Note: the PDK is modified. The flow below ran on IHP SG13G2 with a modified .lib file, in which the cells' delays, pin capacitances and power were randomly rescaled. The results are therefore not those of the original IHP SG13G2. The other PDK files (.lef, .gds, wire RC) are unchanged.

<file path="src/rtl/fifo_ctrl_machine_if.sv">
// Control/status bundle between the FIFO control FSM (master) and the datapath (slave).
interface fifo_ctrl_machine_if #(
    parameter int NCH   = 4,
    parameter int LIM_W = 3
);
    logic                   init;
    logic [NCH-1:0]         emptys;
    logic [NCH-1:0]         error;
    logic [NCH*LIM_W-1:0]   limit_low;
    logic [NCH*LIM_W-1:0]   limit_high;
    logic [NCH*LIM_W-1:0]   limit_low_out;
    logic [NCH*LIM_W-1:0]   limit_high_out;
    logic                   reset_out;
    logic                   idle_out;
    logic                   active_out;
    logic                   error_out;
    logic [NCH-1:0]         err_chan;
    logic [NCH-1:0]         cfg_err;

    modport master (
        input  init, emptys, error, limit_low, limit_high,
        output limit_low_out, limit_high_out, reset_out, idle_out,
               active_out, error_out, err_chan, cfg_err
    );

    modport slave (
        output init, emptys, error, limit_low, limit_high,
        input  limit_low_out, limit_high_out, reset_out, idle_out,
               active_out, error_out, err_chan, cfg_err
    );
endinterface

</file>
<file path="src/rtl/fifo_ctrl_machine.sv">
// Top-level control FSM for the multi-channel FIFO datapath (RESET/INIT/IDLE/ACTIVE/ERROR).
// Optional macro LIMIT_CHECK_EN: reject captured limits where low > high and flag cfg_err.
module fifo_ctrl_machine #(
    parameter int NCH      = 4,
    parameter int LIM_W    = 3,
    parameter int IDLE_DLY = 4
) (
    input  logic                 clk,
    input  logic                 reset,
    fifo_ctrl_machine_if.master  bus
);
    localparam int CNT_W = (IDLE_DLY > 1) ? $clog2(IDLE_DLY) : 1;
    localparam logic [CNT_W-1:0] CNT_LAST = CNT_W'(IDLE_DLY - 1);

    typedef enum logic [4:0] {
        ST_RESET  = 5'b00001,
        ST_INIT   = 5'b00010,
        ST_IDLE   = 5'b00100,
        ST_ACTIVE = 5'b01000,
        ST_ERROR  = 5'b10000
    } state_t;

    state_t           r_state;
    state_t           w_state_next;
    logic [CNT_W-1:0] r_idle_cnt;
    logic [CNT_W-1:0] w_idle_cnt_next;
    logic [NCH-1:0]   r_err_chan;
    logic [NCH-1:0]   w_err_chan_next;
    logic             w_all_empty;
    logic             w_any_err;

    assign w_all_empty = &bus.emptys;
    assign w_any_err   = |bus.error;

    // Active-low reset is handled in the register process; this logic assumes reset=1.
    always_comb begin
        w_state_next    = r_state;
        w_idle_cnt_next = '0;
        case (r_state)
            ST_RESET:  w_state_next = ST_INIT;
            ST_INIT:   if (!bus.init) w_state_next = ST_IDLE;
            ST_IDLE: begin
                if (bus.init)          w_state_next = ST_INIT;
                else if (w_any_err)    w_state_next = ST_ERROR;
                else if (!w_all_empty) w_state_next = ST_ACTIVE;
            end
            ST_ACTIVE: begin
                if (bus.init)       w_state_next = ST_INIT;
                else if (w_any_err) w_state_next = ST_ERROR;
                else if (w_all_empty) begin
                    if (r_idle_cnt == CNT_LAST) w_state_next = ST_IDLE;
                    else                        w_idle_cnt_next = r_idle_cnt + 1'b1;
                end
            end
            ST_ERROR:  if (bus.init) w_state_next = ST_INIT;
            default:   w_state_next = ST_RESET;
        endcase
    end

    // Clearing on the way into INIT lets a simultaneous init+error leave no trace.
    always_comb begin
        w_err_chan_next = r_err_chan;
        if (w_state_next == ST_INIT || w_state_next == ST_RESET)
            w_err_chan_next = '0;
        else if (r_state == ST_IDLE || r_state == ST_ACTIVE || r_state == ST_ERROR)
            w_err_chan_next = r_err_chan | bus.error;
    end

    always_ff @(posedge clk) begin
        if (!reset) begin
            r_state    <= ST_RESET;
            r_idle_cnt <= '0;
            r_err_chan <= '0;
        end else begin
            r_state    <= w_state_next;
            r_idle_cnt <= w_idle_cnt_next;
            r_err_chan <= w_err_chan_next;
        end
    end

    always_comb begin
        bus.reset_out  = 1'b0;
        bus.idle_out   = 1'b0;
        bus.active_out = 1'b0;
        bus.error_out  = 1'b0;
        case (r_state)
            ST_INIT:   bus.reset_out = ~bus.init;
            ST_IDLE:   begin bus.reset_out = 1'b1; bus.idle_out   = 1'b1; end
            ST_ACTIVE: begin bus.reset_out = 1'b1; bus.active_out = 1'b1; end
            ST_ERROR:  bus.error_out = 1'b1;
            default:   bus.reset_out = 1'b0;
        endcase
    end

    assign bus.err_chan = r_err_chan;

    logic [LIM_W-1:0]     r_lim_low  [NCH];
    logic [LIM_W-1:0]     r_lim_high [NCH];
    logic [NCH-1:0]       w_cfg_err;
    logic [NCH*LIM_W-1:0] w_low_packed;
    logic [NCH*LIM_W-1:0] w_high_packed;

    genvar gi;
    generate
        for (gi = 0; gi < NCH; gi++) begin : g_chan
            logic [LIM_W-1:0] w_low_in;
            logic [LIM_W-1:0] w_high_in;
            logic             w_load;

            assign w_low_in  = bus.limit_low[gi*LIM_W +: LIM_W];
            assign w_high_in = bus.limit_high[gi*LIM_W +: LIM_W];
`ifdef LIMIT_CHECK_EN
            logic r_cfg_err;

            assign w_load = bus.init && (w_low_in <= w_high_in);

            always_ff @(posedge clk) begin
                if (!reset)        r_cfg_err <= 1'b0;
                else if (bus.init) r_cfg_err <= ~w_load;
            end
            assign w_cfg_err[gi] = r_cfg_err;
`else
            assign w_load        = bus.init;
            assign w_cfg_err[gi] = 1'b0;
`endif
            always_ff @(posedge clk) begin
                if (!reset) begin
                    r_lim_low[gi]  <= '0;
                    r_lim_high[gi] <= '1;
                end else if (w_load) begin
                    r_lim_low[gi]  <= w_low_in;
                    r_lim_high[gi] <= w_high_in;
                end
            end
        end
    endgenerate

    always_comb begin
        w_low_packed  = '0;
        w_high_packed = '0;
        for (int i = 0; i < NCH; i++) begin
            w_low_packed[i*LIM_W +: LIM_W]  = r_lim_low[i];
            w_high_packed[i*LIM_W +: LIM_W] = r_lim_high[i];
        end
    end

    assign bus.limit_low_out  = w_low_packed;
    assign bus.limit_high_out = w_high_packed;
    assign bus.cfg_err        = w_cfg_err;
endmodule

</file>
<file path="src/flat_wrapper.sv">
// flat-port wrapper written by rule: the top's interface ports become plain ports
module fifo_ctrl_machine_flat 
#(
    parameter int NCH      = 4,
    parameter int LIM_W    = 3,
    parameter int IDLE_DLY = 4
)
  (clk, reset, bus_init, bus_emptys, bus_error, bus_limit_low, bus_limit_high, bus_limit_low_out, bus_limit_high_out, bus_reset_out, bus_idle_out, bus_active_out, bus_error_out, bus_err_chan, bus_cfg_err);
  fifo_ctrl_machine_if #(.NCH(NCH), .LIM_W(LIM_W)) bus_i ();
  input  logic clk;
  input  logic reset;
  input wire logic [$bits(bus_i.init)-1:0] bus_init;
  input wire logic [$bits(bus_i.emptys)-1:0] bus_emptys;
  input wire logic [$bits(bus_i.error)-1:0] bus_error;
  input wire logic [$bits(bus_i.limit_low)-1:0] bus_limit_low;
  input wire logic [$bits(bus_i.limit_high)-1:0] bus_limit_high;
  output wire logic [$bits(bus_i.limit_low_out)-1:0] bus_limit_low_out;
  output wire logic [$bits(bus_i.limit_high_out)-1:0] bus_limit_high_out;
  output wire logic [$bits(bus_i.reset_out)-1:0] bus_reset_out;
  output wire logic [$bits(bus_i.idle_out)-1:0] bus_idle_out;
  output wire logic [$bits(bus_i.active_out)-1:0] bus_active_out;
  output wire logic [$bits(bus_i.error_out)-1:0] bus_error_out;
  output wire logic [$bits(bus_i.err_chan)-1:0] bus_err_chan;
  output wire logic [$bits(bus_i.cfg_err)-1:0] bus_cfg_err;
  assign bus_i.init = bus_init;
  assign bus_i.emptys = bus_emptys;
  assign bus_i.error = bus_error;
  assign bus_i.limit_low = bus_limit_low;
  assign bus_i.limit_high = bus_limit_high;
  assign bus_limit_low_out = bus_i.limit_low_out;
  assign bus_limit_high_out = bus_i.limit_high_out;
  assign bus_reset_out = bus_i.reset_out;
  assign bus_idle_out = bus_i.idle_out;
  assign bus_active_out = bus_i.active_out;
  assign bus_error_out = bus_i.error_out;
  assign bus_err_chan = bus_i.err_chan;
  assign bus_cfg_err = bus_i.cfg_err;
  fifo_ctrl_machine #(.NCH(NCH), .LIM_W(LIM_W), .IDLE_DLY(IDLE_DLY)) u_core (.clk(clk), .reset(reset), .bus(bus_i));
endmodule
</file>
<file path="config.mk">
export PLATFORM = ihp-sg13g2
export DESIGN_NAME = fifo_ctrl_machine_flat
export DESIGN_NICKNAME = d
export VERILOG_FILES = /design/src/rtl/fifo_ctrl_machine_if.sv /design/src/rtl/fifo_ctrl_machine.sv /design/src/flat_wrapper.sv
export SDC_FILE = /design/constraint.sdc
export NUM_CORES = 1
export LEC_CHECK = 0
export ABC_CLOCK_PERIOD_IN_PS = 2850
export BUFFER_PORTS_ARGS = -buffer_cell sg13g2_buf_2
export CORE_AREA = 20 20 96 99
export CTS_BUF_LIST = sg13g2_buf_16
export DETAILED_ROUTE_END_ITERATION = 10
export DIE_AREA = 0 0 116 119
export LIB_FILES = /design/modified/sg13g2_stdcell_typ_1p20V_25C.lib
export PLACE_DENSITY = 0.85
export REMOVE_ABC_BUFFERS = 1
export SYNTH_ARGS = -nofsm -noshare
export SYNTH_HDL_FRONTEND = slang
export SYNTH_SLANG_ARGS = --single-unit
export TNS_END_PERCENT = 20
</file>
<file path="constraint.sdc">
create_clock -name clk -period 2.85 [get_ports clk]
set_input_delay 0.4275 -clock clk [delete_from_list [all_inputs] [get_ports clk]]
set_output_delay 0.4275 -clock clk [all_outputs]
set_load 0.05 [all_outputs]
</file>
<file path="ihp-sg13g2_excerpts/config.mk">
# Some lines of ihp-sg13g2/config.mk
# The design's config.mk overrides what is set with ?=.
export DONT_USE_CELLS += \
sg13g2_lgcp_1 \
sg13g2_sighold \
sg13g2_slgcp_1 \
sg13g2_dfrbp_2
export IO_PLACER_V ?= Metal2
export IO_PLACER_H ?= Metal3
export CORE_MARGIN ?= 17.5
export PLACE_DENSITY ?= 0.65
export MIN_ROUTING_LAYER    ?= Metal2
export MAX_ROUTING_LAYER    ?= Metal5
</file>
<file path="ihp-sg13g2_excerpts/tech.lef">
# Some lines of ihp-sg13g2/lef/sg13g2_tech.lef
LAYER Metal2
  TYPE ROUTING ;
  DIRECTION VERTICAL ;
  PITCH 0.48 ;
  WIDTH 0.20 ;
END Metal2
LAYER Metal3
  TYPE ROUTING ;
  DIRECTION HORIZONTAL ;
  PITCH 0.42 ;
  WIDTH 0.20 ;
END Metal3
LAYER Metal4
  TYPE ROUTING ;
  DIRECTION VERTICAL ;
  PITCH 0.48 ;
  WIDTH 0.20 ;
END Metal4
LAYER Metal5
  TYPE ROUTING ;
  DIRECTION HORIZONTAL ;
  PITCH 0.42 ;
  WIDTH 0.20 ;
END Metal5
# Some lines of ihp-sg13g2/lef/sg13g2_stdcell.lef
SITE CoreSite
  CLASS CORE ;
  SIZE 0.48 BY 3.78 ;
END CoreSite
</file>
<file path="ihp-sg13g2_excerpts/setRC.tcl">
# Some lines of ihp-sg13g2/setRC.tcl
# kohm/um and pF/um, for estimates until the routed wires are extracted.
set_layer_rc -layer Metal2 -resistance 2.53519E-03 -capacitance 1.69121E-04
set_layer_rc -layer Metal3 -resistance 1.54329E-03 -capacitance 1.82832E-04
set_layer_rc -layer Metal4 -resistance 6.31424E-04 -capacitance 1.66454E-04
set_layer_rc -layer Metal5 -resistance 6.84051E-04 -capacitance 8.57431E-05
set_wire_rc -signal -resistance 2.07259E-03 -capacitance 1.73072E-04
set_wire_rc -clock -resistance 2.48603E-03 -capacitance 1.44812E-04
</file>
<file path="ihp-sg13g2_excerpts/modified/cells.lib">
/* modified .lib (not the original values) */
/* An excerpt, not the whole library; the values are the modified ones that the flow read. It holds,
   for a selection of cell families, the type with the most total area after synthesis of the first
   run. Some cells of the worst setup path after layout of the first run are included. Some of that
   path's arcs have their delay table, with only the index points near the path's slews and loads.
   Where several tables fit an arc's edges, the slowest sets its delay; tables that set no delay on
   this path are left out. The other tables are samples, cut to their first index points. Other
   cells, attributes and tables are omitted. */
/* /design/modified/sg13g2_stdcell_typ_1p20V_25C.lib (modified) */
library (sg13g2_stdcell_typ_1p20V_25C) {
  delay_model : table_lookup;
  capacitive_load_unit (1,pf);
  leakage_power_unit : "1pW";
  time_unit : "1ns";
  voltage_unit : "1V";
  input_threshold_pct_fall : 50;
  input_threshold_pct_rise : 50;
  nom_voltage : 1.2;
  output_threshold_pct_fall : 50;
  output_threshold_pct_rise : 50;
  slew_lower_threshold_pct_fall : 20;
  slew_lower_threshold_pct_rise : 20;
  slew_upper_threshold_pct_fall : 80;
  slew_upper_threshold_pct_rise : 80;
  power_lut_template (POWER_7x7ds1) {
    variable_1 : input_transition_time;
    variable_2 : total_output_net_capacitance;
  }
  lu_table_template (TIMING_DELAY_7x7ds1) {
    variable_1 : input_net_transition;
    variable_2 : total_output_net_capacitance;
  }
  power_lut_template (passive_POWER_7x1ds1) {
    variable_1 : input_transition_time;
  }
  cell (sg13g2_a21oi_1) {
    area : 9.072;
    cell_leakage_power : 85.8578;
    pin (Y) {
      direction : "output";
      function : "!((A1*A2)+B1)";
      internal_power () {
        related_pin : "B1";
        rise_power (POWER_7x7ds1) {
          index_1 ("0.0186, 0.0966, 0.174");
          index_2 ("0.001, 0.0234");
          values ( \
            "0.00123468, 0.00148102", \
            "0.00120195, 0.00134401", \
            "0.00128673, 0.00130186" \
          );
        }
      }
    }
    pin (A1) {
      direction : "input";
      capacitance : 0.00280295;
    }
    pin (A2) {
      direction : "input";
      capacitance : 0.00283603;
    }
    pin (B1) {
      direction : "input";
      capacitance : 0.00267681;
    }
  }
  cell (sg13g2_a221oi_1) {
    area : 14.5152;
    pin (Y) {
      direction : "output";
      function : "!((A1*A2)+(B1*B2)+C1)";
      timing () {
        related_pin : "B2";
        timing_sense : negative_unate;
        timing_type : combinational;
        when : "(A1 * !A2 * B1 * !C1)";
        cell_rise (TIMING_DELAY_7x7ds1) {
          index_1 ("0.0966, 0.174");
          index_2 ("0.001, 0.0234");
          values ( \
            "0.201675, 0.499633", \
            "0.233084, 0.539225" \
          );
        }
      }
    }
    pin (A1) {
      direction : "input";
      capacitance : 0.00275889;
    }
    pin (A2) {
      direction : "input";
      capacitance : 0.0027923;
    }
    pin (B1) {
      direction : "input";
      capacitance : 0.00271981;
    }
    pin (B2) {
      direction : "input";
      capacitance : 0.00280915;
    }
    pin (C1) {
      direction : "input";
      capacitance : 0.00265599;
    }
  }
  cell (sg13g2_and2_1) {
    area : 9.072;
    cell_leakage_power : 86.6943;
    pin (X) {
      direction : "output";
      function : "(A*B)";
      timing () {
        related_pin : "A";
        timing_sense : positive_unate;
        timing_type : combinational;
        cell_rise (TIMING_DELAY_7x7ds1) {
          index_1 ("0.3294, 0.6408, 1.263");
          index_2 ("0.001, 0.0234");
          values ( \
            "0.156939, 0.234115", \
            "0.198739, 0.28354", \
            "0.254919, 0.353758" \
          );
        }
      }
      timing () {
        related_pin : "B";
        timing_sense : positive_unate;
        timing_type : combinational;
        cell_rise (TIMING_DELAY_7x7ds1) {
          index_1 ("0.174, 0.3294, 0.6408, 1.263");
          index_2 ("0.001, 0.0234, 0.039");
          values ( \
            "0.129003, 0.203375, 0.249263", \
            "0.160927, 0.237949, 0.283755", \
            "0.20464, 0.289785, 0.335101", \
            "0.261976, 0.36088, 0.407975" \
          );
        }
      }
    }
    pin (A) {
      direction : "input";
      capacitance : 0.00279682;
    }
    pin (B) {
      direction : "input";
      capacitance : 0.00278973;
    }
  }
  cell (sg13g2_buf_1) {
    area : 7.2576;
    cell_leakage_power : 52.9522;
    pin (X) {
      direction : "output";
      function : "A";
    }
    pin (A) {
      direction : "input";
      capacitance : 0.00230866;
    }
  }
  cell (sg13g2_buf_2) {
    area : 9.072;
    pin (X) {
      direction : "output";
      function : "A";
      timing () {
        related_pin : "A";
        timing_sense : positive_unate;
        timing_type : combinational;
        cell_fall (TIMING_DELAY_7x7ds1) {
          index_1 ("0.0186, 0.0966, 0.174");
          index_2 ("0.001, 0.0468");
          values ( \
            "0.0512801, 0.102957", \
            "0.0817561, 0.134525", \
            "0.101793, 0.156162" \
          );
        }
      }
    }
    pin (A) {
      direction : "input";
      capacitance : 0.00267165;
    }
  }
  cell (sg13g2_dfrbpq_1) {
    area : 48.9888;
    cell_leakage_power : 331.835;
    pin (Q) {
      direction : "output";
      function : "IQ";
      timing () {
        related_pin : "CLK";
        timing_sense : non_unate;
        timing_type : rising_edge;
        cell_rise (TIMING_DELAY_7x7ds1) {
          index_1 ("0.0186, 0.0966, 0.174");
          index_2 ("0.001, 0.0234");
          values ( \
            "0.190701, 0.270298", \
            "0.236537, 0.316836", \
            "0.267853, 0.348005" \
          );
        }
      }
    }
    pin (CLK) {
      direction : "input";
      capacitance : 0.00276968;
      internal_power () {
        rise_power (passive_POWER_7x1ds1) {
          index_1 ("0.0186, 0.0966, 0.174");
          values ( \
            "0.00839557, 0.00810198, 0.00812204" \
          );
        }
      }
    }
    pin (D) {
      direction : "input";
      capacitance : 0.00141962;
    }
    pin (RESET_B) {
      direction : "input";
      capacitance : 0.00508666;
    }
    ff (IQ,IQN) {
      clear : "RESET_B'";
      clocked_on : "CLK";
      next_state : "D";
    }
  }
  cell (sg13g2_inv_1) {
    area : 5.4432;
    cell_leakage_power : 22.6812;
    pin (Y) {
      direction : "output";
      function : "!(A)";
      timing () {
        related_pin : "A";
        timing_sense : negative_unate;
        timing_type : combinational;
        cell_rise (TIMING_DELAY_7x7ds1) {
          index_1 ("0.0186, 0.0966, 0.174");
          index_2 ("0.001, 0.0234");
          values ( \
            "0.0306414, 0.126496", \
            "0.0593518, 0.189795", \
            "0.0736944, 0.239935" \
          );
        }
      }
    }
    pin (A) {
      direction : "input";
      capacitance : 0.0028101;
    }
  }
  cell (sg13g2_mux2_1) {
    area : 18.144;
    cell_leakage_power : 157.657;
    pin (X) {
      direction : "output";
      function : "(!S*A0)+(S*A1)";
      timing () {
        related_pin : "A0";
        timing_sense : positive_unate;
        timing_type : combinational;
        cell_rise (TIMING_DELAY_7x7ds1) {
          index_1 ("0.0186, 0.0966, 0.174");
          index_2 ("0.001, 0.0234");
          values ( \
            "0.087094, 0.164946", \
            "0.126244, 0.204463", \
            "0.152886, 0.232089" \
          );
        }
      }
    }
    pin (A0) {
      direction : "input";
      capacitance : 0.0025303;
    }
    pin (A1) {
      direction : "input";
      capacitance : 0.002625;
    }
    pin (S) {
      direction : "input";
      capacitance : 0.00459578;
    }
  }
  cell (sg13g2_nand2_1) {
    area : 7.2576;
    cell_leakage_power : 37.373;
    pin (Y) {
      direction : "output";
      function : "!(A*B)";
      timing () {
        related_pin : "A";
        timing_sense : negative_unate;
        timing_type : combinational;
        cell_rise (TIMING_DELAY_7x7ds1) {
          index_1 ("0.0186, 0.0966, 0.174");
          index_2 ("0.001, 0.0234, 0.039");
          values ( \
            "0.0283975, 0.108575, 0.16262", \
            "0.054632, 0.161891, 0.217864", \
            "0.0677241, 0.204135, 0.266792" \
          );
        }
      }
      internal_power () {
        related_pin : "B";
        rise_power (POWER_7x7ds1) {
          index_1 ("0.0186, 0.0966, 0.174");
          index_2 ("0.001, 0.0234, 0.039");
          values ( \
            "0.00189897, 0.0020426, 0.00201857", \
            "0.00175046, 0.00191008, 0.00191514", \
            "0.00186371, 0.00185004, 0.00188617" \
          );
        }
      }
    }
    pin (A) {
      direction : "input";
      capacitance : 0.0032611;
    }
    pin (B) {
      direction : "input";
      capacitance : 0.00336528;
    }
  }
  cell (sg13g2_nor4_1) {
    area : 10.8864;
    cell_leakage_power : 75.819;
    pin (Y) {
      direction : "output";
      function : "!(A+B+C+D)";
      timing () {
        related_pin : "A";
        timing_sense : negative_unate;
        timing_type : combinational;
        cell_rise (TIMING_DELAY_7x7ds1) {
          index_1 ("0.0186, 0.0966");
          index_2 ("0.0234, 0.039");
          values ( \
            "0.367298, 0.543331", \
            "0.392326, 0.568805" \
          );
        }
      }
    }
    pin (A) {
      direction : "input";
      capacitance : 0.00343476;
    }
    pin (B) {
      direction : "input";
      capacitance : 0.00345345;
    }
    pin (C) {
      direction : "input";
      capacitance : 0.00341818;
    }
    pin (D) {
      direction : "input";
      capacitance : 0.00325748;
    }
  }
  cell (sg13g2_o21ai_1) {
    area : 9.072;
    cell_leakage_power : 56.988;
    pin (Y) {
      direction : "output";
      function : "!((A1+A2)*B1)";
      timing () {
        related_pin : "A1";
        timing_sense : negative_unate;
        timing_type : combinational;
        cell_rise (TIMING_DELAY_7x7ds1) {
          index_1 ("0.0186, 0.0966");
          index_2 ("0.001, 0.0234");
          values ( \
            "0.102936, 0.344386", \
            "0.146836, 0.394289" \
          );
        }
      }
    }
    pin (A1) {
      direction : "input";
      capacitance : 0.0032704;
    }
    pin (A2) {
      direction : "input";
      capacitance : 0.00324038;
    }
    pin (B1) {
      direction : "input";
      capacitance : 0.00311334;
    }
  }
  cell (sg13g2_or2_1) {
    area : 9.072;
    cell_leakage_power : 41.3622;
    pin (X) {
      direction : "output";
      function : "(A+B)";
      timing () {
        related_pin : "A";
        timing_sense : positive_unate;
        timing_type : combinational;
        cell_rise (TIMING_DELAY_7x7ds1) {
          index_1 ("0.0186, 0.0966, 0.174");
          index_2 ("0.001, 0.0234, 0.039");
          values ( \
            "0.0715857, 0.155373, 0.210533", \
            "0.118784, 0.203236, 0.258463", \
            "0.149221, 0.234777, 0.289952" \
          );
        }
      }
    }
    pin (A) {
      direction : "input";
      capacitance : 0.00254281;
    }
    pin (B) {
      direction : "input";
      capacitance : 0.00236603;
    }
  }
  cell (sg13g2_tiehi) {
    area : 7.2576;
    cell_leakage_power : 30.775;
    pin (L_HI) {
      direction : "output";
      function : "1";
    }
  }
  cell (sg13g2_xor2_1) {
    area : 14.5152;
    cell_leakage_power : 133.068;
    pin (X) {
      direction : "output";
      function : "(A^B)";
      timing () {
        related_pin : "A";
        timing_sense : non_unate;
        timing_type : combinational;
        cell_rise (TIMING_DELAY_7x7ds1) {
          index_1 ("0.0186, 0.0966, 0.174");
          index_2 ("0.001, 0.0234");
          values ( \
            "0.0728205, 0.236427", \
            "0.108301, 0.277471", \
            "0.130014, 0.312021" \
          );
        }
      }
    }
    pin (A) {
      direction : "input";
      capacitance : 0.00511329;
    }
    pin (B) {
      direction : "input";
      capacitance : 0.00457069;
    }
  }
}
</file>
# results with the modified .lib
# == The excerpt's cells in the synthesized netlist of the first run ==
# synth_cell_usage
cell_type,count,total_area_um2
dfrbpq_1,35,1714.6
nand2_1,51,370.1
a21oi_1,18,163.3
buf_1,12,87.1
a221oi_1,4,58.1
nor4_1,5,54.4
and2_1,4,36.3
xor2_1,2,29.0
inv_1,5,27.2
mux2_1,1,18.1
o21ai_1,1,9.1
or2_1,1,9.1
tiehi,1,7.3
types not in the excerpt (13),41,391.9
total,181,2975.6

# == Slew, load and delay along the final worst setup path of the first run ==
# With extracted wires. A load is pins plus wire; the timer also models wire resistance, so a delay can differ from the table's value at that load.
# layout_launch
kind,input-to-reg
input_arrival_ns,0.4275
# layout_path_arcs
cell_type,arc,edge_in_out,input_wire_delay_ns,in_slew_ns,load_pF,arc_delay_ns,out_arrival_ns
buf_2,A to X,fall to fall,0.0000,0.0001,0.0098,0.0539,0.4814
nor4_1,A to Y,fall to rise,0.0001,0.0227,0.0281,0.4212,0.9027
and2_1,A to X,rise to rise,0.0007,0.4869,0.0042,0.1896,1.0930
a221oi_1,B1 to Y,rise to fall,0.0000,0.0481,0.0034,0.1013,1.1944
a221oi_1,B2 to Y,fall to rise,0.0000,0.1156,0.0226,0.4985,1.6929
and2_1,B to X,rise to rise,0.0004,0.4988,0.0080,0.2100,1.9033
# layout_capture
arrival_time_ns,1.9034
required_time_ns,2.8263
path_slack_ns,0.9229

# results with the modified .lib
==> results.json, run 1 <==
{
  "cts_max_level": 3,
  "netlist.area_leader.share_pct": 57.6,
  "reg2reg_from": "u_core.r_state[0]",
  "antenna_found_initial": 0,
  "synth_top_area_cell": "dfrbpq_1",
  "rows": 20,
  "ios": 71,
  "worst_ep_required_time_ns": 2.83,
  "synth_most_common_cell": "nand2_1",
  "cts_tree": "done",
  "combPwrFrac_pct": 10.7,
  "core_region_area_mm2": 0.00573,
  "synthSimpleGateAreaFrac_pct": 27.3,
  "fanout_violations": 0,
  "antenna_cells": 0,
  "synthTopCellsByCount": "nand2_1, dfrbpq_1, a21oi_1, nand3_1, buf_1",
  "final-setup-viol-count": 0,
  "viasPerCell": 5.09,
  "cts_max_path_buffers": 2,
  "fin_area_mm2": 0.00426,
  "postCtsSetupBuffers": 0,
  "crit_buf_inv": 1,
  "min_path_type": "register to register",
  "slowest_stage": "a221oi_1",
  "grt_max_degree": 9,
  "pwr-share-seq_pct": 42.3,
  "grt_pass1_wl_um": 10400,
  "drt-pass1-iter-count": 4,
  "p_int_uw": 984,
  "synth_comb_area_leader": "simple AND/OR/NAND/NOR gates",
  "nFillCells": 273,
  "path_cells": "buf_2, nor4_1, and2_1, a221oi_1, a221oi_1, and2_1",
  "io_buffers": 66,
  "reg2reg_to": "u_core.r_state[1]",
  "fin_setup_tns_ns": 0,
  "dp_hpwl_um": 5280,
  "synth.mux.area_fraction_pct": 0.610,
  "clkPwrFrac_pct": 47.0,
  "synth-xor-area-share_pct": 1.46,
  "worstHoldEndpoint": "u_core.r_idle_cnt[0]",
  "fin_nets": 328,
  "syn_avg_cell_area_um2": 16.4,
  "max_freq_ghz": 0.519,
  "nWellTaps": 0,
  "maxSlewViolCount": 0,
  "path_delay_family": "simple AND/OR/NAND/NOR gates",
  "vias": 1508,
  "outcome": "complete, no violations",
  "routed_wl_um": 6490,
  "power_switching_uw": 272,
  "dieArea_mm2": 0.0138,
  "drive_gt1_share_pct": 26.7,
  "clk_pin_slew_ns": 0.02,
  "numCtsBuffers": 9,
  "irDropWorstVdd_mv": 4.91,
  "area_growth_pct": 43.3,
  "wl_per_cell_um": 21.9,
  "ys_top_cells_by_area": "dfrbpq_1, nand2_1, a21oi_1",
  "worst_pin_slew_ns": 0.499,
  "postLayoutCoreUtil_pct": 74.4,
  "grt-ovfl-total": 0,
  "netlist_area_mm2": 0.00298,
  "synth_ff_type": "dfrbpq_1",
  "relSlewSlack_pct": 80.1,
  "leakage_nw": 65.8,
  "ys_warn_count": 1,
  "grt_usage_pct": 7.03,
  "ff2ff_setup_slack_ns": 1.01,
  "grt_setup_unrepaired": "no",
  "worstSetupPathType": "primary input to register",
  "swShare_pct": 21.7,
  "maxCapViolations": 0,
  "clkLatencyLatePin_ns": 0.13,
  "worst-path-max-fanout": 5,
  "grt_pass1_vias": 1603,
  "fin_crit_sh_pct": 67.6,
  "initial_core_util_pct": 51.9,
  "p_per_area_mw_per_mm2": 295,
  "cts.sinks": 35,
  "synth_compound_area_share_pct": 8.17,
  "crit_arrival_ns": 1.90,
  "syn-instance-count": 181,
  "ant_nets": 0,
  "end_kind": "register",
  "min_period_ns": 1.93,
  "hold_buffers": 0,
  "slowest_delay_ns": 0.50,
  "placed_cell_area_mm2": 0.00383,
  "gp_congestion": 0.555,
  "dieHeight_um": 119,
  "clock_skew_ns": 0.000995,
  "yosysSeqAreaShare_pct": 57.6,
  "hp-start": "u_core.r_idle_cnt[0]",
  "total_power_mw": 1.26,
  "whs_path_depth": 1,
  "drt_iter0_drc": 84,
  "ys_seq_elements": 35,
  "clockRootBuffer": "buf_16",
  "start_kind": "primary input",
  "r2r_cells": 5,
  "yosysUniqueCellTypes": 26,
  "cts.repair.resized": 0,
  "drc": 0,
  "finalHoldViolations": 0,
  "dieWidth_um": 116
}
==> through the flow <==
step	worst slack [ns]	std cells	hold WS, ns
3_3_place_gp	0.937	282	0.331
6_report	0.923	296	0.353
5_1_grt	0.825	296	0.363
2_1_floorplan	1.09	206	0.317
3_5_place_dp	0.846	282	0.344
4_1_cts	0.952	296	0.350
==> layout make-up <==
cell class | instances | area (um2) | share of cell area, %
Tie cell | 39 | 283 | 6.64
Inverter | 7 | 41.7 | 0.979
Sequential cell | 35 | 1710 | 40.2
Timing Repair Buffer | 76 | 671 | 15.7
Clock buffer | 9 | 408 | 9.57
Multi-Input combinational cell | 125 | 1120 | 26.2
Clock inverter | 5 | 27.2 | 0.638
==> cells by family after synthesis <==
logic type | count (synthesis)
other | 2
multiplexers | 1
flip-flops | 35
AND/OR/NAND/NOR | 97
buffers and inverters | 19
AO/OA/AOI/OAI | 24
XOR/XNOR | 3
==> power groups by stage <==
stage / clock (mW) / sequential, mW / combinational, mW
6_report: 0.591 / 0.531 / 0.134
2_1_floorplan: 0 / 0.564 / 0.0503
3_3_place_gp: 0 / 0.533 / 0.130
3_5_place_dp: 0 / 0.534 / 0.132
4_1_cts: 0.600 / 0.531 / 0.133
5_1_grt: 0.619 / 0.534 / 0.146
==> registers in the layout, indices dropped and copies added, names as in the netlist <==
signal               cells
u_core.r_lim_high       12
u_core.r_lim_low        12
u_core.r_state           5
u_core.bus.err_chan      4
u_core.r_idle_cnt        2
==> placed cells by master (no fill, tap or decap), types with 5 or more instances in the layout <==
master,synthesis,final
a21oi_1,18,18
nand2_1,51,51
buf_1,12,10
inv_1,5,10
buf_2,0,66
nor4_1,5,5
nand3_1,18,18
tiehi,1,35
buf_16,0,9
dfrbpq_1,35,35
==> how the worst max path moves through the flow <==
stage	end	cells past startpoint	from	slack, ns
global route	u_core.r_state[1]	6	bus_error[0]	0.83
finish	u_core.r_state[1]	6	bus_error[0]	0.92
CTS	u_core.r_state[1]	6	bus_error[0]	0.95
global placement	u_core.r_state[1]	6	bus_error[0]	0.94
floorplan	u_core.r_state[1]	6	u_core.r_state[0]	1.09
detailed placement	u_core.r_state[1]	6	bus_error[0]	0.85
==> metal layers <==
layer	GRT usage [%]	wire length, um	share of wire (%)
Metal2	18.7	3520	54
Metal4	0.0707	157	2.4
Metal5	0	3	0.046
Metal3	10.5	2810	43
Note: power is estimated with default switching activity, not from simulation.
==> run 2, diff against run 1 <==
ABC_AREA = 1   (was default)
ABC_CLOCK_PERIOD_IN_PS = 1680   (was 2850)
CORE_AREA = 20 20 104 107   (was 20 20 96 99)
DIE_AREA = 0 0 124 127   (was 0 0 116 119)
PLACE_DENSITY = 0.75   (was 0.85)
clock period = 1.68 ns   (was 2.85 ns; I/O delays follow)
# results with the modified .lib
==> run 2 against run 1 <==
Effect of this change:
- wire length is 5.1% lower
- area after synthesis is 0.18% higher
- critical endpoint is now bus_reset_out
- critical path type is now register to primary output
- utilization is 13 points lower
- highest routed layer is now Metal4
- count of clock-buffer cells in the layout stayed put
==> results.json, run 2 <==
{
  "drc": 0,
  "wl_per_cell_um": 19.8,
  "p_per_area_mw_per_mm2": 496,
  "drt-pass1-iter-count": 4,
  "critPathCapture": "bus_reset_out",
  "ys_warn_count": 1,
  "viasPerCell": 4.43,
  "grt_pass1_vias": 1502,
  "syn-instance-count": 195,
  "clkLatencyLatePin_ns": 0.13,
  "gp_congestion": 0.531,
  "grt_pass1_wl_um": 9490,
  "rows": 22,
  "ys_top_cells_by_area": "dfrbpq_1, inv_1, nand2_1",
  "clock_skew_ns": 0.000692,
  "yosysSeqAreaShare_pct": 57.5,
  "relSlewSlack_pct": 88.8,
  "highest_layer": "Metal4",
  "path_cells": "nor2_2, inv_2, nor4_1, nand2_1, nand3_1, buf_2",
  "ff2ff_setup_slack_ns": 0.46,
  "fin_area_mm2": 0.00427,
  "antenna_cells": 0,
  "fanout_violations": 0,
  "synth_ff_type": "dfrbpq_1",
  "drive_gt1_share_pct": 29.6,
  "path_delay_family": "simple AND/OR/NAND/NOR gates",
  "synth-xor-area-share_pct": 0,
  "wl_metal4_um": 43,
  "min_period_ns": 1.40,
  "core_region_area_mm2": 0.00695,
  "wl_metal3_um": 2620,
  "synth_comb_area_leader": "simple AND/OR/NAND/NOR gates",
  "netlist.area_leader.share_pct": 57.5,
  "slowest_delay_ns": 0.27,
  "synth_most_common_cell": "inv_1",
  "reg2reg_to": "u_core.bus.err_chan[0]",
  "top_regs": "u_core.r_lim_high (12), u_core.r_lim_low (12), u_core.r_state (5)",
  "fin_crit_sh_pct": 83.4,
  "critPathLaunch": "u_core.r_state[3]",
  "cts_tree": "done",
  "critical_path_depth": 6,
  "worstSetupPathType": "register to primary output",
  "numCtsBuffers": 9,
  "min_path_type": "primary input to register",
  "synth_compound_area_share_pct": 8.02,
  "cts_max_path_buffers": 2,
  "io_buffers": 66,
  "synth.mux.area_fraction_pct": 0,
  "end_kind": "primary output",
  "synth_top_area_cell": "dfrbpq_1",
  "worst_pin_slew_ns": 0.282,
  "placed_cell_area_mm2": 0.00384,
  "hold_slack_ns": 0.323,
  "layout_commonest_cell": "buf_2",
  "fin_setup_tns_ns": 0,
  "ys_seq_elements": 35,
  "grt_max_degree": 9,
  "nWellTaps": 0,
  "fin_nets": 343,
  "yosysUniqueCellTypes": 20,
  "layout_common_cells": "buf_2, inv_1, dfrbpq_1, tiehi, nand2_1",
  "cts.repair.resized": 0,
  "worst_ep_required_time_ns": 1.43,
  "drt_iter0_drc": 55,
  "maxCapViolations": 0,
  "cts.sinks": 35,
  "synthSimpleGateAreaFrac_pct": 23.0,
  "outcome": "complete, no violations",
  "max_freq_ghz": 0.713,
  "crit_buf_inv": 2,
  "dieWidth_um": 124,
  "vias": 1379,
  "dieArea_mm2": 0.0157,
  "slowest_stage": "dfrbpq_1",
  "grt_usage_pct": 5.69,
  "grt_setup_unrepaired": "no",
  "start_kind": "register",
  "ant_nets": 0,
  "total_power_mw": 2.12,
  "dieHeight_um": 127,
  "antenna_found_initial": 0,
  "r2r_cells": 8,
  "reg2reg_from": "u_core.r_state[2]",
  "dp_hpwl_um": 5180,
  "clk_pin_slew_ns": 0.02,
  "netlist_area_mm2": 0.00298,
  "maxSlewViolCount": 0,
  "syn_avg_cell_area_um2": 15.3,
  "postCtsSetupBuffers": 0,
  "ios": 71,
  "crit_arrival_ns": 1.15,
  "grt-ovfl-total": 0,
  "metal2Wirelength_um": 3500,
  "hold_buffers": 0,
  "clockRootBuffer": "buf_16",
  "initial_core_util_pct": 42.9,
  "irDropWorstVdd_mv": 4.16,
  "worst-path-max-fanout": 4,
  "routed_wl_um": 6160,
  "area_growth_pct": 43.4,
  "final-setup-viol-count": 0,
  "cts_max_level": 3,
  "leakage_nw": 102,
  "finalHoldViolations": 0,
  "synthTopCellsByCount": "inv_1, dfrbpq_1, nand2_1"
}
-- run 2: cell types whose count changed after synthesis, sizes merged, moves of 9 or more --
cell and change:
inv +39, nand2 -26, nor2 +20, a21oi -18, nand3 -16, a22oi +12
nor3 +11, o21ai +11, nor2b +9
-- run 2: how the worst min path moves through the flow --
stage                         start                      to  slack [ns]  cells after the start
2_1_floorplan  u_core.r_idle_cnt[0]    u_core.r_idle_cnt[0]        0.31                      1
3_3_place_gp   u_core.r_idle_cnt[0]    u_core.r_idle_cnt[0]        0.32                      1
3_5_place_dp   u_core.r_idle_cnt[0]    u_core.r_idle_cnt[0]        0.33                      1
4_1_cts            bus_limit_low[4]  u_core.r_lim_low[1][1]        0.32                      3
5_1_grt           bus_limit_low[10]  u_core.r_lim_low[3][1]        0.32                      3
6_report          bus_limit_low[10]  u_core.r_lim_low[3][1]        0.32                      3
-- run 2: layer usage --
layer,vias up,GRT usage [%]
Metal1,817,-
Metal2,554,15.0
Metal3,8,8.65
Metal4,0,0
Metal5,-,0
-- run 2: logic make-up (layout without fill, tap and decap cells) --
kind of cell | count (synthesis) | in the layout
and+or+nand+nor | 80 | 80
buffers and inverters | 54 | 133
DFF | 35 | 35
AOI/OAI and AO/OA | 24 | 24
other | 2 | 39
-- run 2: area by class of cell --
cell class	instances	area (um2)
Timing Repair Buffer	73	650
Clock inverter	5	27.2
Fill cell	395	2670
Multi-Input combinational cell	104	925
Clock buffer	9	408
Tie cell	39	283
Sequential cell	35	1710
Inverter	46	267
-- run 2: through the flow --
step,utilization [%],setup WS [ns],instances
after floorplan,-,0.455,224
after global placement,55.3,0.416,297
after detailed placement,55.3,0.414,297
after CTS,61.5,0.263,311
after global routing,61.5,0.208,311
final,61.5,0.278,311
-- run 2: worst register-to-register path, stage by stage, from the launching register on --
cell	delay, ns
dfrbpq_1	0.28
inv_4	0.07
nand2_1	0.07
nor2b_2	0.06
nor3_2	0.26
nor2b_2	0.08
nor2b_2	0.07
nor2_2	0.07
nor3_1	0.10
-- run 2: where the power goes --
group	switching, mW	internal (mW)	total [mW]
logic	0.153	0.0626	0.215
registers	0.0198	0.876	0.896
clock network	0.287	0.720	1.01
total	0.460	1.66	2.12
==> run 3, diff against run 2 <==
ABC_CLOCK_PERIOD_IN_PS = 1400   (was 1680)
CORE_AREA = 20 20 99 102   (was 20 20 104 107)
DIE_AREA = 0 0 119 122   (was 0 0 124 127)
PLACE_DENSITY = 0.8   (was 0.75)
clock period = 1.4 ns   (was 1.68 ns; I/O delays follow)
# results with the modified .lib
==> run 3 against run 2 <==
Effect of this change:
- highest routed layer is now Metal5
- count of clock-buffer cells in the layout unchanged
- sequential power increased by 19%
- largest cell class unchanged
- worst setup slack got worse by 0.13 ns
- sequential share of layout area decreased by 0.10 points
- critical path type is now register to register
- largest power group unchanged
- die area fell by 7.8%
- register-to-register slack got worse by 0.32 ns
- flip-flop and latch count is the same
==> results.json, run 3 (synthesis results as in run 2) <==
{
  "cts.sinks": 35,
  "grt_usage_pct": 6.33,
  "ant_nets": 0,
  "slowest_stage": "dfrbpq_1",
  "clockRootBuffer": "buf_16",
  "gp_congestion": 0.530,
  "maxCapViolations": 0,
  "whs_path_depth": 3,
  "grt_pass1_vias": 1549,
  "pwr-share-seq_pct": 42.3,
  "nFillCells": 305,
  "ff2ff_setup_slack_ns": 0.14,
  "critPathLaunch": "u_core.r_state[2]",
  "wl_metal4_um": 104,
  "cpMostUsedCell": "nor2b_2",
  "worstHoldEndpoint": "u_core.r_lim_low[1][2]",
  "numCtsBuffers": 9,
  "reg2reg_to": "u_core.bus.err_chan[0]",
  "drive_gt1_share_pct": 29.9,
  "grt-ovfl-total": 0,
  "place_inst": 297,
  "drt_iter0_drc": 74,
  "wl_per_cell_um": 20.5,
  "core_region_area_mm2": 0.00595,
  "cts_max_path_buffers": 2,
  "viasPerCell": 4.59,
  "start_kind": "register",
  "slowest_delay_ns": 0.30,
  "highest_layer": "Metal5",
  "drc": 0,
  "layout_commonest_cell": "buf_2",
  "min_period_ns": 1.26,
  "finalHoldViolations": 0,
  "worstSetupPathType": "register to register",
  "crit_arrival_ns": 1.21,
  "area_growth_pct": 43.8,
  "layout_common_cells": "buf_2, inv_1, dfrbpq_1, tiehi, nand2_1",
  "p_int_mw": 1.99,
  "hp-start": "bus_limit_low[5]",
  "dieArea_mm2": 0.0145,
  "reg2reg_from": "u_core.r_state[2]",
  "antenna_found_initial": 0,
  "antenna_cells": 0,
  "cts_max_level": 3,
  "max_freq_ghz": 0.796,
  "drt-pass1-iter-count": 4,
  "dp_slack_ns": 0.166,
  "relSlewSlack_pct": 89.0,
  "fin_nets": 343,
  "timing.final.ws_setup_ns": 0.144,
  "postCtsSetupBuffers": 0,
  "worst_ep_required_time_ns": 1.36,
  "clock_skew_ns": 0.000843,
  "routed_wl_um": 6390,
  "worst-path-max-fanout": 7,
  "p_per_area_mw_per_mm2": 593,
  "rows": 20,
  "hold_slack_ns": 0.282,
  "nWellTaps": 0,
  "clkPwrFrac_pct": 47.3,
  "min_path_type": "primary input to register",
  "r2r_cells": 8,
  "outcome": "complete, no violations",
  "swShare_pct": 21.6,
  "fanout_violations": 0,
  "maxSlewViolCount": 0,
  "fin_setup_tns_ns": 0,
  "stdcell_count": 311,
  "leakage_nw": 70.1,
  "grt_max_degree": 9,
  "top_regs": "u_core.r_lim_high (12), u_core.r_lim_low (12), u_core.r_state (5)",
  "postLayoutCoreUtil_pct": 72.0,
  "clkLatencyLatePin_ns": 0.13,
  "final-setup-viol-count": 0,
  "vias": 1429,
  "ios": 71,
  "end_kind": "register",
  "dieWidth_um": 119,
  "fin_crit_sh_pct": 89.7,
  "combPwrFrac_pct": 10.4,
  "path_cells": "inv_4, nand2_1, nor2b_2, nor3_2, nor2b_2, nor2b_2, nor2_2, nor3_1",
  "initial_core_util_pct": 50.1,
  "wl_metal3_um": 2560,
  "grt_setup_unrepaired": "no",
  "irDropWorstVdd_mv": 3.43,
  "clk_pin_slew_ns": 0.02,
  "power_switching_uw": 550,
  "grt_pass1_wl_um": 9790,
  "io_buffers": 66,
  "seq_area_mm2": 0.00171,
  "worst_pin_slew_ns": 0.276,
  "metal2Wirelength_um": 3720,
  "dieHeight_um": 122,
  "dp_hpwl_um": 5410,
  "cts_tree": "done",
  "multi_input_area_um2": 936
}
[run 3: changes by cell type in the layout (fill, tap and decap cells not counted)]
cell / change
nor4_1: -1
nor4_2: +1
[run 3: metrics by stage]
stage	total power, mW	cell area [um2]
6_report	2.54	4290
5_1_grt	2.63	4290
3_5_place_dp	1.34	3840
2_1_floorplan	1.25	3190
3_3_place_gp	1.34	3840
4_1_cts	2.56	4270
[run 3: routing by layer]
layer | track usage, % | vias up
Metal5 | 0 | -
Metal4 | 0 | 2
Metal3 | 9.08 | 21
Metal2 | 17.5 | 588
Metal1 | - | 818
[run 3: worst max-delay path by stage]
stage	end	depth (start not counted)	slack [ns]
after CTS	bus_reset_out	6	0.08
after global placement	u_core.bus.err_chan[1]	9	0.24
after global routing	u_core.bus.err_chan[0]	8	0.03
after floorplan	u_core.bus.err_chan[0]	7	0.18
final	u_core.bus.err_chan[0]	8	0.14
after detailed placement	u_core.bus.err_chan[0]	8	0.17
[run 3: cell type report]
cell class                 count  area share (%)
sequential                    35            40.0
multi-input combinational    104            21.8
timing repair buffer          73            15.2
clock buffer                   9            9.53
tie                           39            6.60
inverter                      46            6.22
clock inverter                 5           0.635
[run 3: repair_timing]
| item | CTS | global route |
|---|---|---|
| setup endpoints to repair | 0 | 1 |
| gates resized for setup | 0 | 1 |
| hold buffers | 0 | 0 |
[run 3: worst max-delay path: cells and delay by family, from the launching register on]
kind | cells | cell delay, ns
simple gates | 7 | 0.71
buf+inv | 1 | 0.08
flops | 1 | 0.30
[run 3: power by group through the flow]
stage | combinational (mW) | clock [mW] | sequential (mW)
after global routing | 0.291 | 1.26 | 1.08
after CTS | 0.262 | 1.22 | 1.07
after global placement | 0.258 | 0 | 1.08
after floorplan | 0.109 | 0 | 1.14
final | 0.265 | 1.20 | 1.07
after detailed placement | 0.261 | 0 | 1.08
